<file path="config.mk">
export PLATFORM = ihp-sg13g2
export DESIGN_NAME = sysid_access_arbiter_flat
export DESIGN_NICKNAME = d
export VERILOG_FILES = /design/src/rtl/sysid_access_arbiter_if.sv /design/src/rtl/sysid_access_arbiter.sv /design/src/flat_wrapper.sv
export SDC_FILE = /design/constraint.sdc
export NUM_CORES = 1
export LEC_CHECK = 0
export BUFFER_PORTS_ARGS = -buffer_cell sg13g2_buf_2
export CAP_MARGIN = 30
export CORE_MARGIN = 30
export CORE_UTILIZATION = 50
export CTS_BUF_LIST = sg13g2_buf_16
export CTS_CLUSTER_SIZE = 6
export DETAILED_ROUTE_END_ITERATION = 8
export PLACE_DENSITY = 0.75
export SETUP_SLACK_MARGIN = 0.3
export SYNTH_ARGS = -nofsm -noshare
export SYNTH_HDL_FRONTEND = slang
export SYNTH_SLANG_ARGS = --single-unit
export TNS_END_PERCENT = 50
</file>
<file path="constraint.sdc">
create_clock -name clock -period 2.1 [get_ports clock]
set_input_delay 0.63 -clock clock [delete_from_list [all_inputs] [get_ports clock]]
set_output_delay 0.63 -clock clock [all_outputs]
set_load 0.01 [all_outputs]
</file>
<file path="src/rtl/sysid_access_arbiter_if.sv">
// sysid_access_arbiter_if: requester, sys_id slave and ID-check signals of the arbiter
interface sysid_access_arbiter_if;
  logic m0_read;
  logic m0_address;
  logic m0_waitrequest;
  logic m0_readdatavalid;
  logic [31:0] m0_readdata;
  logic m1_read;
  logic m1_address;
  logic m1_waitrequest;
  logic m1_readdatavalid;
  logic [31:0] m1_readdata;
  logic sid_address;
  logic [31:0] sid_readdata;
  logic check_start;
  logic check_busy;
  logic check_done;
  logic check_pass;
  logic [31:0] check_id;
  logic [31:0] check_ts;
  modport master (
    output m0_read, m0_address, m1_read, m1_address, sid_readdata, check_start,
    input m0_waitrequest, m0_readdatavalid, m0_readdata,
    input m1_waitrequest, m1_readdatavalid, m1_readdata,
    input sid_address, check_busy, check_done, check_pass, check_id, check_ts
  );
  modport slave (
    input m0_read, m0_address, m1_read, m1_address, sid_readdata, check_start,
    output m0_waitrequest, m0_readdatavalid, m0_readdata,
    output m1_waitrequest, m1_readdatavalid, m1_readdata,
    output sid_address, check_busy, check_done, check_pass, check_id, check_ts
  );
endinterface

</file>
<file path="src/rtl/sysid_access_arbiter.sv">
// sysid_access_arbiter: shares the sys_id slave between two requesters and an ID-check sequencer
module sysid_access_arbiter #(
  parameter int READ_LATENCY = 0,
  parameter logic [31:0] EXPECTED_ID = 32'h0400_0000,
  parameter logic [31:0] EXPECTED_TS = 32'h545A_70F2,
  parameter bit AUTO_CHECK = 1'b1
) (
  input logic clock,
  input logic reset,
  sysid_access_arbiter_if.slave bus
);
  typedef enum logic [1:0] {IDLE, ACCESS, RESPOND} state_t;
  typedef enum logic [1:0] {OWN_M0, OWN_M1, OWN_CHK} owner_t;
  localparam logic [2:0] LAT = 3'(READ_LATENCY);
  state_t state, state_n;
  owner_t owner;
  logic pending, last_grant, addr, free, grant0, grant1, busy, start_ok;
  logic [2:0] cnt;
  logic [31:0] data_reg;
  always_comb begin
    free = state == IDLE && !pending && !reset;
    grant0 = free && bus.m0_read && (!bus.m1_read || last_grant);
    grant1 = free && bus.m1_read && (!bus.m0_read || !last_grant);
    busy = pending || (state != IDLE && owner == OWN_CHK);
    start_ok = bus.check_start && !busy;
    state_n = state == IDLE ? ((pending || grant0 || grant1) ? ACCESS : IDLE)
            : state == ACCESS ? (cnt == 3'd0 ? RESPOND : ACCESS)
            : (owner == OWN_CHK && !addr) ? ACCESS : IDLE;
  end
  always_ff @(posedge clock) begin
    if (reset) state <= IDLE;
    else state <= state_n;
  end
  always_ff @(posedge clock) begin
    if (reset) begin
      pending <= AUTO_CHECK;
      last_grant <= 1'b1;
      owner <= OWN_M0;
      addr <= 1'b0;
      cnt <= 3'd0;
      data_reg <= '0;
      bus.m0_readdata <= '0;
      bus.m1_readdata <= '0;
      bus.check_done <= 1'b0;
      bus.check_pass <= 1'b0;
      bus.check_id <= '0;
      bus.check_ts <= '0;
    end else begin
      if (state == IDLE && pending) begin
        owner <= OWN_CHK;
        addr <= 1'b0;
        pending <= 1'b0;
        cnt <= LAT;
      end else if (grant0 || grant1) begin
        owner <= grant1 ? OWN_M1 : OWN_M0;
        addr <= grant1 ? bus.m1_address : bus.m0_address;
        last_grant <= grant1;
        cnt <= LAT;
      end
      if (state == ACCESS) begin
        cnt <= cnt - 3'd1;
        if (cnt == 3'd0) begin
          data_reg <= bus.sid_readdata;
          if (owner == OWN_M0) bus.m0_readdata <= bus.sid_readdata;
          if (owner == OWN_M1) bus.m1_readdata <= bus.sid_readdata;
        end
      end
      if (state == RESPOND && owner == OWN_CHK) begin
        if (!addr) begin
          bus.check_id <= data_reg;
          addr <= 1'b1;
          cnt <= LAT;
        end else begin
          bus.check_ts <= data_reg;
          bus.check_pass <= (bus.check_id == EXPECTED_ID) && (data_reg == EXPECTED_TS);
          bus.check_done <= 1'b1;
        end
      end
      if (start_ok) begin
        pending <= 1'b1;
        bus.check_done <= 1'b0;
        bus.check_pass <= 1'b0;
      end
    end
  end
  assign bus.m0_waitrequest = !grant0;
  assign bus.m1_waitrequest = !grant1;
  assign bus.m0_readdatavalid = state == RESPOND && owner == OWN_M0;
  assign bus.m1_readdatavalid = state == RESPOND && owner == OWN_M1;
  assign bus.sid_address = addr;
  assign bus.check_busy = busy;
endmodule

</file>
<file path="src/flat_wrapper.sv">
// flat-port wrapper written by rule: the top's interface ports become plain ports
module sysid_access_arbiter_flat 
#(
  parameter int READ_LATENCY = 0,
  parameter logic [31:0] EXPECTED_ID = 32'h0400_0000,
  parameter logic [31:0] EXPECTED_TS = 32'h545A_70F2,
  parameter bit AUTO_CHECK = 1'b1
)
  (clock, reset, bus_m0_read, bus_m0_address, bus_m1_read, bus_m1_address, bus_sid_readdata, bus_check_start, bus_m0_waitrequest, bus_m0_readdatavalid, bus_m0_readdata, bus_m1_waitrequest, bus_m1_readdatavalid, bus_m1_readdata, bus_sid_address, bus_check_busy, bus_check_done, bus_check_pass, bus_check_id, bus_check_ts);
  sysid_access_arbiter_if bus_i ();
  input logic clock;
  input logic reset;
  input wire logic [$bits(bus_i.m0_read)-1:0] bus_m0_read;
  input wire logic [$bits(bus_i.m0_address)-1:0] bus_m0_address;
  input wire logic [$bits(bus_i.m1_read)-1:0] bus_m1_read;
  input wire logic [$bits(bus_i.m1_address)-1:0] bus_m1_address;
  input wire logic [$bits(bus_i.sid_readdata)-1:0] bus_sid_readdata;
  input wire logic [$bits(bus_i.check_start)-1:0] bus_check_start;
  output wire logic [$bits(bus_i.m0_waitrequest)-1:0] bus_m0_waitrequest;
  output wire logic [$bits(bus_i.m0_readdatavalid)-1:0] bus_m0_readdatavalid;
  output wire logic [$bits(bus_i.m0_readdata)-1:0] bus_m0_readdata;
  output wire logic [$bits(bus_i.m1_waitrequest)-1:0] bus_m1_waitrequest;
  output wire logic [$bits(bus_i.m1_readdatavalid)-1:0] bus_m1_readdatavalid;
  output wire logic [$bits(bus_i.m1_readdata)-1:0] bus_m1_readdata;
  output wire logic [$bits(bus_i.sid_address)-1:0] bus_sid_address;
  output wire logic [$bits(bus_i.check_busy)-1:0] bus_check_busy;
  output wire logic [$bits(bus_i.check_done)-1:0] bus_check_done;
  output wire logic [$bits(bus_i.check_pass)-1:0] bus_check_pass;
  output wire logic [$bits(bus_i.check_id)-1:0] bus_check_id;
  output wire logic [$bits(bus_i.check_ts)-1:0] bus_check_ts;
  assign bus_i.m0_read = bus_m0_read;
  assign bus_i.m0_address = bus_m0_address;
  assign bus_i.m1_read = bus_m1_read;
  assign bus_i.m1_address = bus_m1_address;
  assign bus_i.sid_readdata = bus_sid_readdata;
  assign bus_i.check_start = bus_check_start;
  assign bus_m0_waitrequest = bus_i.m0_waitrequest;
  assign bus_m0_readdatavalid = bus_i.m0_readdatavalid;
  assign bus_m0_readdata = bus_i.m0_readdata;
  assign bus_m1_waitrequest = bus_i.m1_waitrequest;
  assign bus_m1_readdatavalid = bus_i.m1_readdatavalid;
  assign bus_m1_readdata = bus_i.m1_readdata;
  assign bus_sid_address = bus_i.sid_address;
  assign bus_check_busy = bus_i.check_busy;
  assign bus_check_done = bus_i.check_done;
  assign bus_check_pass = bus_i.check_pass;
  assign bus_check_id = bus_i.check_id;
  assign bus_check_ts = bus_i.check_ts;
  sysid_access_arbiter #(.READ_LATENCY(READ_LATENCY), .EXPECTED_ID(EXPECTED_ID), .EXPECTED_TS(EXPECTED_TS), .AUTO_CHECK(AUTO_CHECK)) u_core (.clock(clock), .reset(reset), .bus(bus_i));
endmodule
</file>
# Word-level counts from Yosys, hierarchy flattened

Cells that the tools add are included.

Memory bits (writable): 0
Latch bits: 0
Logic and storage cells: 83
Bits in read-only memories: 0
Output and inout port bits: 136
Bits of input ports: 39
Memories: 0
Register bits: 172

Add/sub/neg operators: 1
Shifts and indexed selects: 0
Magnitude comparators: 0
Muxes and demuxes: 18
Reduce and logical (&&, ||, !) cells: 42
Divide/modulo/power cells: 0
Bitwise logic cells: 2
Multiply operators: 0
Equal/unequal tests: 6

Operators by type and width:

| kind                 | count |
|---|---|
| $eq 32x27->1 const B | 1 |
| $eq 32x31->1 const B | 1 |
| $mux 3               | 5 |
| $logic_and 1x1->1    | 14 |
| $mux 2               | 5 |
| $logic_not 1->1      | 9 |
| $mux 1               | 8 |
| $reduce_and 2->1     | 4 |
| $logic_or 1x1->1     | 6 |
| $reduce_and 3->1     | 2 |
| $eq 2x1->1 const B   | 2 |
| $eq 2x2->1 const B   | 2 |
| $logic_not 2->1      | 2 |
| $reduce_bool 2->1    | 2 |
| $reduce_or 2->1      | 2 |
| $logic_not 3->1      | 1 |
| $sub 3x1->3 const B  | 1 |
| $not 1->1            | 2 |

# Logic depth before layout (Yosys ltp)

Gate-level depths: netlist of run 1.

Depth after elaboration: 11
Depth in mapped cells: 9
Mapped depth without buffers: 5

# Worst setup path before layout of run 1

Ideal clock, no wire load.

Kind: input -> output
Start: in reset
End: out bus_m0_waitrequest
Stages on the path: 3
Slack: 0.508 ns
Data arrival time: 0.962 ns
Required time: 1.470 ns
Cell sequence: buf_1 inv_1 nand4_1

Word-level cells in the longest chain between the ends: 5

Ends and longest elaborated chain:

| what                            | line                       | text |
|---|---|---|
| start, declared                 | flat_wrapper.sv:12         | `input logic reset;` |
| $logic_not 1->1                 | sysid_access_arbiter.sv:21 | `free = state == IDLE && !pending && !reset;` |
| $logic_and 1x1->1               | sysid_access_arbiter.sv:21 |  |
| $logic_and 1x1->1 (2 in series) | sysid_access_arbiter.sv:22 | `grant0 = free && bus.m0_read && (!bus.m1_read \|\| last_grant);` |
| $logic_not 1->1                 | sysid_access_arbiter.sv:86 | `assign bus.m0_waitrequest = !grant0;` |
| end, declared                   | flat_wrapper.sv:19         | `output wire logic [$bits(bus_i.m0_waitrequest)-1:0] bus_m0_waitrequest;` |

Every way passes these cells.

# Final worst setup path of run 1

Start: in bus_m0_read
End: out bus_m1_waitrequest

Word-level cells in the longest chain between the ends: 4

Ends and longest elaborated chain:

| what              | line                       | text |
|---|---|---|
| start, declared   | flat_wrapper.sv:13         | `input wire logic [$bits(bus_i.m0_read)-1:0] bus_m0_read;` |
| $logic_not 1->1   | sysid_access_arbiter.sv:23 | `grant1 = free && bus.m1_read && (!bus.m0_read \|\| !last_grant);` |
| $logic_or 1x1->1  | sysid_access_arbiter.sv:23 |  |
| $logic_and 1x1->1 | sysid_access_arbiter.sv:23 |  |
| $logic_not 1->1   | sysid_access_arbiter.sv:87 | `assign bus.m1_waitrequest = !grant1;` |
| end, declared     | flat_wrapper.sv:22         | `output wire logic [$bits(bus_i.m1_waitrequest)-1:0] bus_m1_waitrequest;` |

Every way passes these cells.

==> results of run 1 <==
-- logic make-up after synthesis --
| kind of cell | Yosys count | share of synthesized area [%] |
|---|---|---|
| AO/OA/AOI/OAI | 178 | 13.63 |
| XOR/XNOR | 1 | 0.1014 |
| buffers and inverters | 80 | 4.970 |
| flip-flops | 172 | 58.87 |
| other | 1 | 0.05071 |
| AND/OR/NAND/NOR | 386 | 22.38 |
-- stage by stage --
step	instances	setup slack [ps]
5_1_grt	1246	273.7
2_1_floorplan	989	507.8
4_1_cts	1242	320.6
6_report	1246	315.0
3_3_place_gp	1180	366.4
3_5_place_dp	1181	323.2
-- layer usage --
layer / track usage, % / up-vias / wire (um)
Metal2: 19.82 / 2978 / 16520
Metal5: 0 / - / 0
Metal4: 0.008398 / 0 / 612
Metal3: 14.44 / 106 / 16080
Metal1: - / 3489 / -
-- power breakdown --
group	internal [mW]	switching [mW]
clock	3.39	1.26
sequential	5.02	0.265
combinational	0.537	0.902
total	8.95	2.43
-- layout by cell type, fill, tap and decap left out, types with 2 or more instances in the layout --
cell,Yosys,routed
a21o_1,2,2
a21oi_1,109,109
a21oi_2,60,60
buf_1,37,77
buf_16,0,49
buf_2,15,180
dfrbpq_1,172,172
inv_1,18,30
nand2_1,252,252
nand2_2,60,60
nand2b_1,2,2
nand3_1,5,5
nand4_1,7,7
nor2_1,23,23
nor2b_1,2,2
nor3_1,9,8
nor3_2,2,3
nor4_1,13,12
o21ai_1,6,6
or4_1,3,3
tiehi,1,172
-- final cells by class --
cell class | count | area [um^2] | area share, %
Sequential cell | 172 | 8426 | 43.32
Clock buffer | 49 | 2223 | 11.43
Tie cell | 172 | 1248 | 6.417
Inverter | 18 | 97.98 | 0.5037
Multi-Input combinational cell | 565 | 5186 | 26.66
Clock inverter | 12 | 65.32 | 0.3358
Timing Repair Buffer | 258 | 2206 | 11.34
-- worst max path at each step --
stage | slack (ps) | startpoint | cells past startpoint | end
after floorplan | 510 | reset | 3 | bus_m0_waitrequest
after global routing | 270 | bus_m0_read | 6 | bus_m1_waitrequest
after detailed placement | 320 | bus_m0_read | 6 | bus_m1_waitrequest
after CTS | 320 | u_core.pending | 5 | bus_m1_waitrequest
after global placement | 370 | reset | 7 | u_core.bus.check_ts[13]
final | 310 | bus_m0_read | 6 | bus_m1_waitrequest
-- critical path: stages --
cell	delay (ps)
buf_2	80
nand2_1	60
nand3_1	120
inv_1	80
nand2_1	80
buf_2	100
-- synthesized netlist by cell type --
cell / count / share of area [%]
buf_4: 3 / 0.30
nand2_2: 60 / 4.6
or4_1: 3 / 0.30
nor2b_2: 1 / 0.089
a21oi_1: 109 / 6.9
buf_8: 7 / 1.2
or3_1: 1 / 0.089
nand3b_1: 1 / 0.089
tiehi: 1 / 0.051
nor4_1: 13 / 0.99
nand2b_1: 2 / 0.13
nor2_1: 23 / 1.2
and4_1: 1 / 0.10
a21oi_2: 60 / 6.1
nor2b_1: 2 / 0.13
nand4_1: 7 / 0.53
nor2_2: 1 / 0.076
nand2_1: 252 / 13
a21o_1: 2 / 0.18
o21ai_1: 6 / 0.38
or2_1: 1 / 0.063
nor3_2: 2 / 0.23
buf_1: 37 / 1.9
nor3_1: 9 / 0.57
and2_1: 1 / 0.063
nand2b_2: 1 / 0.10
xor2_1: 1 / 0.10
nand3_1: 5 / 0.32
inv_1: 18 / 0.68
dfrbpq_1: 172 / 59
a22oi_1: 1 / 0.076
buf_2: 15 / 0.95
-- what timing repair did --
item                       4_1_cts  5_1_grt
gates resized for setup          1        1
setup endpoints to repair        1       26
setup buffers                    0        4
pin swaps                        0        2
==> flow_summary.toml, run 1 <==
[setup_path]
crit_arrival_ps = 1160
r2r_start = "u_core.state[1]"
cp-end-kind = "output pin"
path_max_fanout = 5
r2r_setup_slack_ps = 440
setup.worst_path.class = "in -> out"
r2r_cells = 8
cp.required_ps = 1470
worstReg2RegEnd = "u_core.data_reg[11]"
critical_path.startpoint_type = "input pin"

[floorplanning]
fp.coreArea_mm2 = 0.02802
dieWidth_um = 229.2
rows = 44
initial_utilization_pct = 51.07
die-area_mm2 = 0.05253
die_y_um = 229.2
io_pins = 175
well_tap_count = 0

[place]
post_dp_cell_area_mm2 = 0.01712
hpwlAfterDp_um = 26710
gp_congestion = 0.5389
io_buffers = 174

[timing]
drv_fanout = 1
rsz0062_at_grt = "false"
finalCriticalPeriod_ps = 1785
worst_slew_pin_slew_ps = 437.1
fmax_mhz = 560.2
fin_crit_sh_pct = 85.00
fin_skew_ps = 7.092
hold_slack_ps = 288.9
hold_violations = 0
drv_slew = 0
slew_headroom_pct = 82.57
setup_tns_ps = 0
report.final.setup_viol = 0

[worst_hold_path]
holdPathEnd = "u_core.bus.check_done"
hold_depth = 2
hp-start = "u_core.bus.check_done"
hold_class = "reg -> reg"

[drt]
first_pass_iters = 4
ant_nets = 0
drc = 0
viasPerCell = 5.275
wl_um = 33210
via_count = 6573
drt_iter0_drc = 272
routedWlPerCell_um = 26.65

[yosys]
ys_warn_count = 1
synthDistinctLibCells = 32
syn_area_mm2 = 0.01431
syn_avg_cell_area_um2 = 17.50
postSynthCellCount = 818
synth-seq-area-share_pct = 58.87
ys_ff_latch = 172

[final_layout]
fillerInstances = 1358
final_core_util_pct = 69.42
area_growth_pct = 35.92
fin_nets = 1275
final_area_mm2 = 0.01945
diodes = 0
final_layout_size_suffix_gt1_share_pct = 28.65

[run]
drv_cap = 0

[global_route]
grt_util_all_layers_pct = 8.437
grt_max_degree = 17
grt_pass1_wl_um = 49790
grt.overflow.total = 0
grt_pass1_vias = 7095
antenna_found_initial = 0

[status]
violations = "max-fanout violations"
outcome = "finished, violations left"

[clock_network]
cts_tree = "done"
hold_buffers = 0
insertion_delay_ps = 290
cts_root_buffer = "buf_16"
htree_levels = 5
path_clk_slew_ps = 20
cts_buffer_depth = 3
cts_sinks = 172
cts_made_buffers = 49

[pwr]
ir_drop_mv = 9.485
p_per_area_mw_per_mm2 = 585.2
total_power_mw = 11.38
cellLeakagePower_nw = 660.0
Note: power is estimated with default switching activity, not from simulation.
==> run 2, diff against run 1 <==
--- a/config.mk
+++ b/config.mk
@@ -5,13 +5,14 @@
 export SDC_FILE = /design/constraint.sdc
 export NUM_CORES = 1
 export LEC_CHECK = 0
-export BUFFER_PORTS_ARGS = -buffer_cell sg13g2_buf_2
+export BUFFER_PORTS_ARGS = -buffer_cell sg13g2_buf_1
 export CAP_MARGIN = 30
 export CORE_MARGIN = 30
 export CORE_UTILIZATION = 50
 export CTS_BUF_LIST = sg13g2_buf_16
 export CTS_CLUSTER_SIZE = 6
 export DETAILED_ROUTE_END_ITERATION = 8
+export MAX_ROUTING_LAYER = Metal4
 export PLACE_DENSITY = 0.75
 export SETUP_SLACK_MARGIN = 0.3
 export SYNTH_ARGS = -nofsm -noshare
==> flow_summary.toml, run 2 (same netlist as run 1, synthesis figures left out) <==
[status]
outcome = "finished, violations left"
violations = "max-fanout violations"

[floorplanning]
rows = 44
die-area_mm2 = 0.05253
initial_utilization_pct = 51.07
well_tap_count = 0
fp.coreArea_mm2 = 0.02802
io_pins = 175
die_y_um = 229.2
dieWidth_um = 229.2

[pwr]
cellLeakagePower_nw = 674.7
p_per_area_mw_per_mm2 = 592.4
total_power_mw = 11.36
ir_drop_mv = 12.69

[setup_path]
r2r_start = "u_core.state[1]"
r2r_cells = 6
setup.worst_path.class = "in -> out"
crit_arrival_ps = 1120
cp-end-kind = "output pin"
worstReg2RegEnd = "u_core.bus.m0_readdata[11]"
r2r_setup_slack_ps = 560
path_max_fanout = 5
critical_path.startpoint_type = "input pin"
cp.required_ps = 1470

[clock_network]
path_clk_slew_ps = 20
cts_buffer_depth = 3
cts_root_buffer = "buf_16"
cts_made_buffers = 49
htree_levels = 5
cts_sinks = 172
cts_tree = "done"
insertion_delay_ps = 290
hold_buffers = 0

[final_layout]
fillerInstances = 1319
area_growth_pct = 33.99
final_layout_size_suffix_gt1_share_pct = 14.81
final_cells = 1249
fin_nets = 1278
diodes = 0
layout_commonest_cell = "buf_1"
final_cell_mix = "buf_1, nand2_1, dfrbpq_1, tiehi, a21oi_1"
final_area_mm2 = 0.01918

[global_route]
grt.overflow.total = 0
grt_max_degree = 17
grt_pass1_vias = 6944
antenna_found_initial = 0
grt_pass1_wl_um = 50080
grt_util_all_layers_pct = 11.76

[timing]
rsz0062_at_grt = "false"
slew_headroom_pct = 81.58
drv_slew = 0
hold_slack_ps = 293.7
fin_crit_sh_pct = 83.17
fin_skew_ps = 5.883
drv_fanout = 1
report.final.setup_viol = 0
fmax_mhz = 572.6
setup_tns_ps = 0
hold_violations = 0
finalCriticalPeriod_ps = 1746
worst_slew_pin_slew_ps = 461.7

[worst_hold_path]
hold_class = "reg -> reg"
holdPathEnd = "u_core.bus.check_pass"
hold_depth = 2
hp-start = "u_core.bus.check_pass"

[drt]
wl_metal3_um = 15950
wl_um = 33340
ant_nets = 0
via_count = 6508
metal2_length_um = 16790
drc = 0
viasPerCell = 5.211
dr.max_layer_used = "Metal4"
first_pass_iters = 4
routedWlPerCell_um = 26.69
drt_iter0_drc = 295
dr_wl_metal4_um = 598

[place]
place_inst = 1186
post_dp_cell_area_mm2 = 0.01686
hpwlAfterDp_um = 26720
io_buffers = 174
gp_congestion = 0.6738

[run]
drv_cap = 0
run 2: metrics by stage:
| stage | worst slack [ps] | util (%) |
|---|---|---|
| floorplan | 507.8 | - |
| global placement | 344.5 | 60.17 |
| detailed placement | 309.7 | 60.17 |
| CTS | 313.7 | 68.36 |
| global route | 305.3 | 68.43 |
| finish | 353.5 | 68.43 |
run 2: area by class of cell:
class	count	area [um^2]	share of cell area, %
Clock buffer	49	2223	11.59
Clock inverter	12	65.32	0.3406
Inverter	18	97.98	0.5109
Multi-Input combinational cell	565	5178	27.00
Sequential cell	172	8426	43.94
Tie cell	172	1248	6.510
Timing Repair Buffer	261	1938	10.11
run 2: layer usage:
metal / vias up / global-route usage (%)
Metal2: 2903 / 20.02
Metal5: - / -
Metal1: 3508 / -
Metal3: 97 / 14.50
Metal4: 0 / 0.01680
run 2: power breakdown:
part	total, mW	switching [mW]	internal, mW
combinational	1.42	0.917	0.504
clock	4.65	1.25	3.39
sequential	5.29	0.270	5.02
run 2: worst max-delay path by stage:
stage,slack [ps],from,end
floorplan,510,reset,bus_m0_waitrequest
global placement,340,bus_m0_read,bus_m1_waitrequest
detailed placement,310,bus_m0_read,bus_m1_waitrequest
CTS,310,bus_m0_read,bus_m1_waitrequest
global route,310,bus_m0_read,bus_m1_waitrequest
finish,350,bus_m0_read,bus_m1_waitrequest
run 2: repair_timing:
| action | CTS | global route |
|---|---|---|
| cloned | 0 | 0 |
| pin swaps | 0 | 2 |
| gates resized for setup | 1 | 2 |
| setup buffers | 0 | 2 |
| endpoints found under the setup margin | 1 | 1 |
run 2: critical path, cell delays in order:
cell and delay [ps]:
buf_1 90, nand2_2 60, nand3_1 120, inv_1 70, nand2_1 60, buf_2 90
==> run 3, diff against run 2 <==
==> constraint.sdc (replaced) <==
create_clock -name clock -period 1.8 [get_ports clock]
set_input_delay 0.54 -clock clock [delete_from_list [all_inputs] [get_ports clock]]
set_output_delay 0.54 -clock clock [all_outputs]
set_load 0.01 [all_outputs]
==> flow_summary.toml, run 3 (same netlist as run 1, synthesis figures left out) <==
[setup_path]
cp.required_ps = 1960
cp-end-kind = "flop"
setup.worst_path.class = "in -> reg"
path_max_fanout = 4
worstReg2RegEnd = "u_core.bus.sid_address"
crit_arrival_ps = 1770
r2r_start = "u_core.pending"
r2r_setup_slack_ps = 200
critical_path.startpoint_type = "input pin"
r2r_cells = 16

[clock_network]
hold_buffers = 0
cts_sinks = 172
path_clk_slew_ps = 20
cts_made_buffers = 49
cts_buffer_depth = 3
htree_levels = 5
cts_root_buffer = "buf_16"
insertion_delay_ps = 290
cts_tree = "done"

[drt]
via_count = 6687
first_pass_iters = 4
ant_nets = 0
dr_wl_metal4_um = 622
wl_um = 34370
metal2_length_um = 17600
viasPerCell = 5.192
drt_iter0_drc = 357
wl_metal3_um = 16150
routedWlPerCell_um = 26.68
drc = 0

[floorplanning]
die_y_um = 229.2
dieWidth_um = 229.2
io_pins = 175
die-area_mm2 = 0.05253
rows = 44
fp.coreArea_mm2 = 0.02802
initial_utilization_pct = 51.07
well_tap_count = 0

[timing]
worst_slew_pin_slew_ps = 429.3
drv_fanout = 1
hold_slack_ps = 290.8
rsz0062_at_grt = "true"
finalCriticalPeriod_ps = 1606
fin_crit_sh_pct = 89.22
hold_violations = 0
setup_tns_ps = 0
slew_headroom_pct = 82.88
fin_skew_ps = 5.021
drv_slew = 0
fmax_mhz = 622.7
report.final.setup_viol = 0

[global_route]
grt_pass1_vias = 7030
antenna_found_initial = 0
grt_max_degree = 17
grt_pass1_wl_um = 50390
gr-usage-metal4_pct = 0
gr-usage-metal3_pct = 14.58
grt.overflow.total = 0
grt_util_all_layers_pct = 11.92
top_usage_layer = "Metal2"
grtUsagemetal2_pct = 20.45

[pwr]
cell_internal_pwr_mw = 10.51
combPwrFrac_pct = 13.7
switchingPower_mw = 2.934
cellLeakagePower_nw = 655.8
p_per_area_mw_per_mm2 = 689.1
clkPwrFrac_pct = 40.4
seq_power_share_pct = 45.9
ir_drop_mv = 13.22
netSwitchingFraction_pct = 21.82

[worst_hold_path]
hold_class = "reg -> reg"
hold_depth = 2
holdPathEnd = "u_core.bus.check_done"
hp-start = "u_core.bus.check_done"

[place]
io_buffers = 174
hpwlAfterDp_um = 26930
gp_congestion = 0.6696

[final_layout]
final_cell_mix = "buf_1, nand2_1, tiehi"
layout_commonest_cell = "buf_1"
diodes = 0
final_layout_size_suffix_gt1_share_pct = 15.61
area_growth_pct = 36.30
fin_nets = 1317

[status]
violations = "max-fanout violations"
outcome = "finished, violations left"

[run]
drv_cap = 0
[run 3: cell types whose count changed in the layout (fill, tap and decap cells not counted)]
cell	before	now
inv_1	30	28
inv_2	0	2
nor4_1	13	12
buf_2	4	14
dfrbpq_2	0	4
buf_4	5	1
buf_8	0	2
nor4_2	0	1
nand2_1	251	250
dfrbpq_1	172	168
nand2_2	61	62
buf_1	252	283
[run 3: critical path, stage by stage]
cell	delay, ps
buf_1	100
nand3_1	130
buf_1	100
buf_1	70
buf_1	60
buf_1	80
buf_2	90
buf_2	70
buf_1	70
buf_1	70
buf_1	70
buf_1	70
buf_2	80
nand4_1	40
and2_1	90
a21oi_1	50
[run 3: how the worst max path moves through the flow]
stage / from / endpoint / slack, ps / cells past startpoint
3_5_place_dp: bus_m0_read / bus_m1_waitrequest / 180 / 6
6_report: bus_m1_read / u_core.bus.sid_address / 190 / 16
2_1_floorplan: reset / bus_m0_waitrequest / 390 / 3
3_3_place_gp: reset / u_core.bus.m1_readdata[4] / 210 / 5
4_1_cts: reset / bus_m0_waitrequest / 280 / 4
5_1_grt: u_core.pending / u_core.bus.sid_address / 110 / 16
[run 3: final cells by class]
| cell class | instances | area (um^2) |
|---|---|---|
| Timing Repair Buffer | 300 | 2243 |
| Fill cell | 1311 | 8515 |
| Clock buffer | 49 | 2223 |
| Clock inverter | 12 | 65.32 |
| Sequential cell | 172 | 8433 |
| Tie cell | 172 | 1248 |
| Multi-Input combinational cell | 565 | 5193 |
| Inverter | 18 | 101.6 |
[run 3: what timing repair did]
item                       4_1_cts  5_1_grt
gates cloned                     0        0
setup buffers                   16       20
pin swaps                        3        5
setup endpoints to repair        4       35
resized for setup                8       14
[run 3: power groups by stage]
| stage | logic, mW | clock network, mW | registers (mW) |
|---|---|---|---|
| 2_1_floorplan | 1.21 | 0 | 6.09 |
| 3_3_place_gp | 1.62 | 0 | 6.20 |
| 6_report | 1.84 | 5.43 | 6.18 |
| 3_5_place_dp | 1.65 | 0 | 6.22 |
| 4_1_cts | 1.71 | 5.45 | 6.19 |
| 5_1_grt | 2.04 | 5.61 | 6.24 |
[run 3: per-layer routing]
| metal | vias to the layer above | share of wire (%) |
|---|---|---|
| Metal1 | 3581 | - |
| Metal4 | 0 | 1.8 |
| Metal3 | 125 | 47 |
| Metal2 | 2981 | 51 |
| Metal5 | - | 0 |
[run 3: metrics by stage]
step / cell area, um^2 / power [mW] / worst slack [ps] / utilization, % / std cells
global placement: 16880 / 7.817 / 209.6 / 60.24 / 1191
CTS: 19310 / 13.35 / 275.3 / 68.90 / 1268
finish: 19510 / 13.44 / 194.1 / 69.61 / 1288
floorplan: 15550 / 7.296 / 387.8 / - / 989
detailed placement: 16880 / 7.868 / 181.0 / 60.24 / 1191
global route: 19510 / 13.89 / 110.8 / 69.61 / 1288
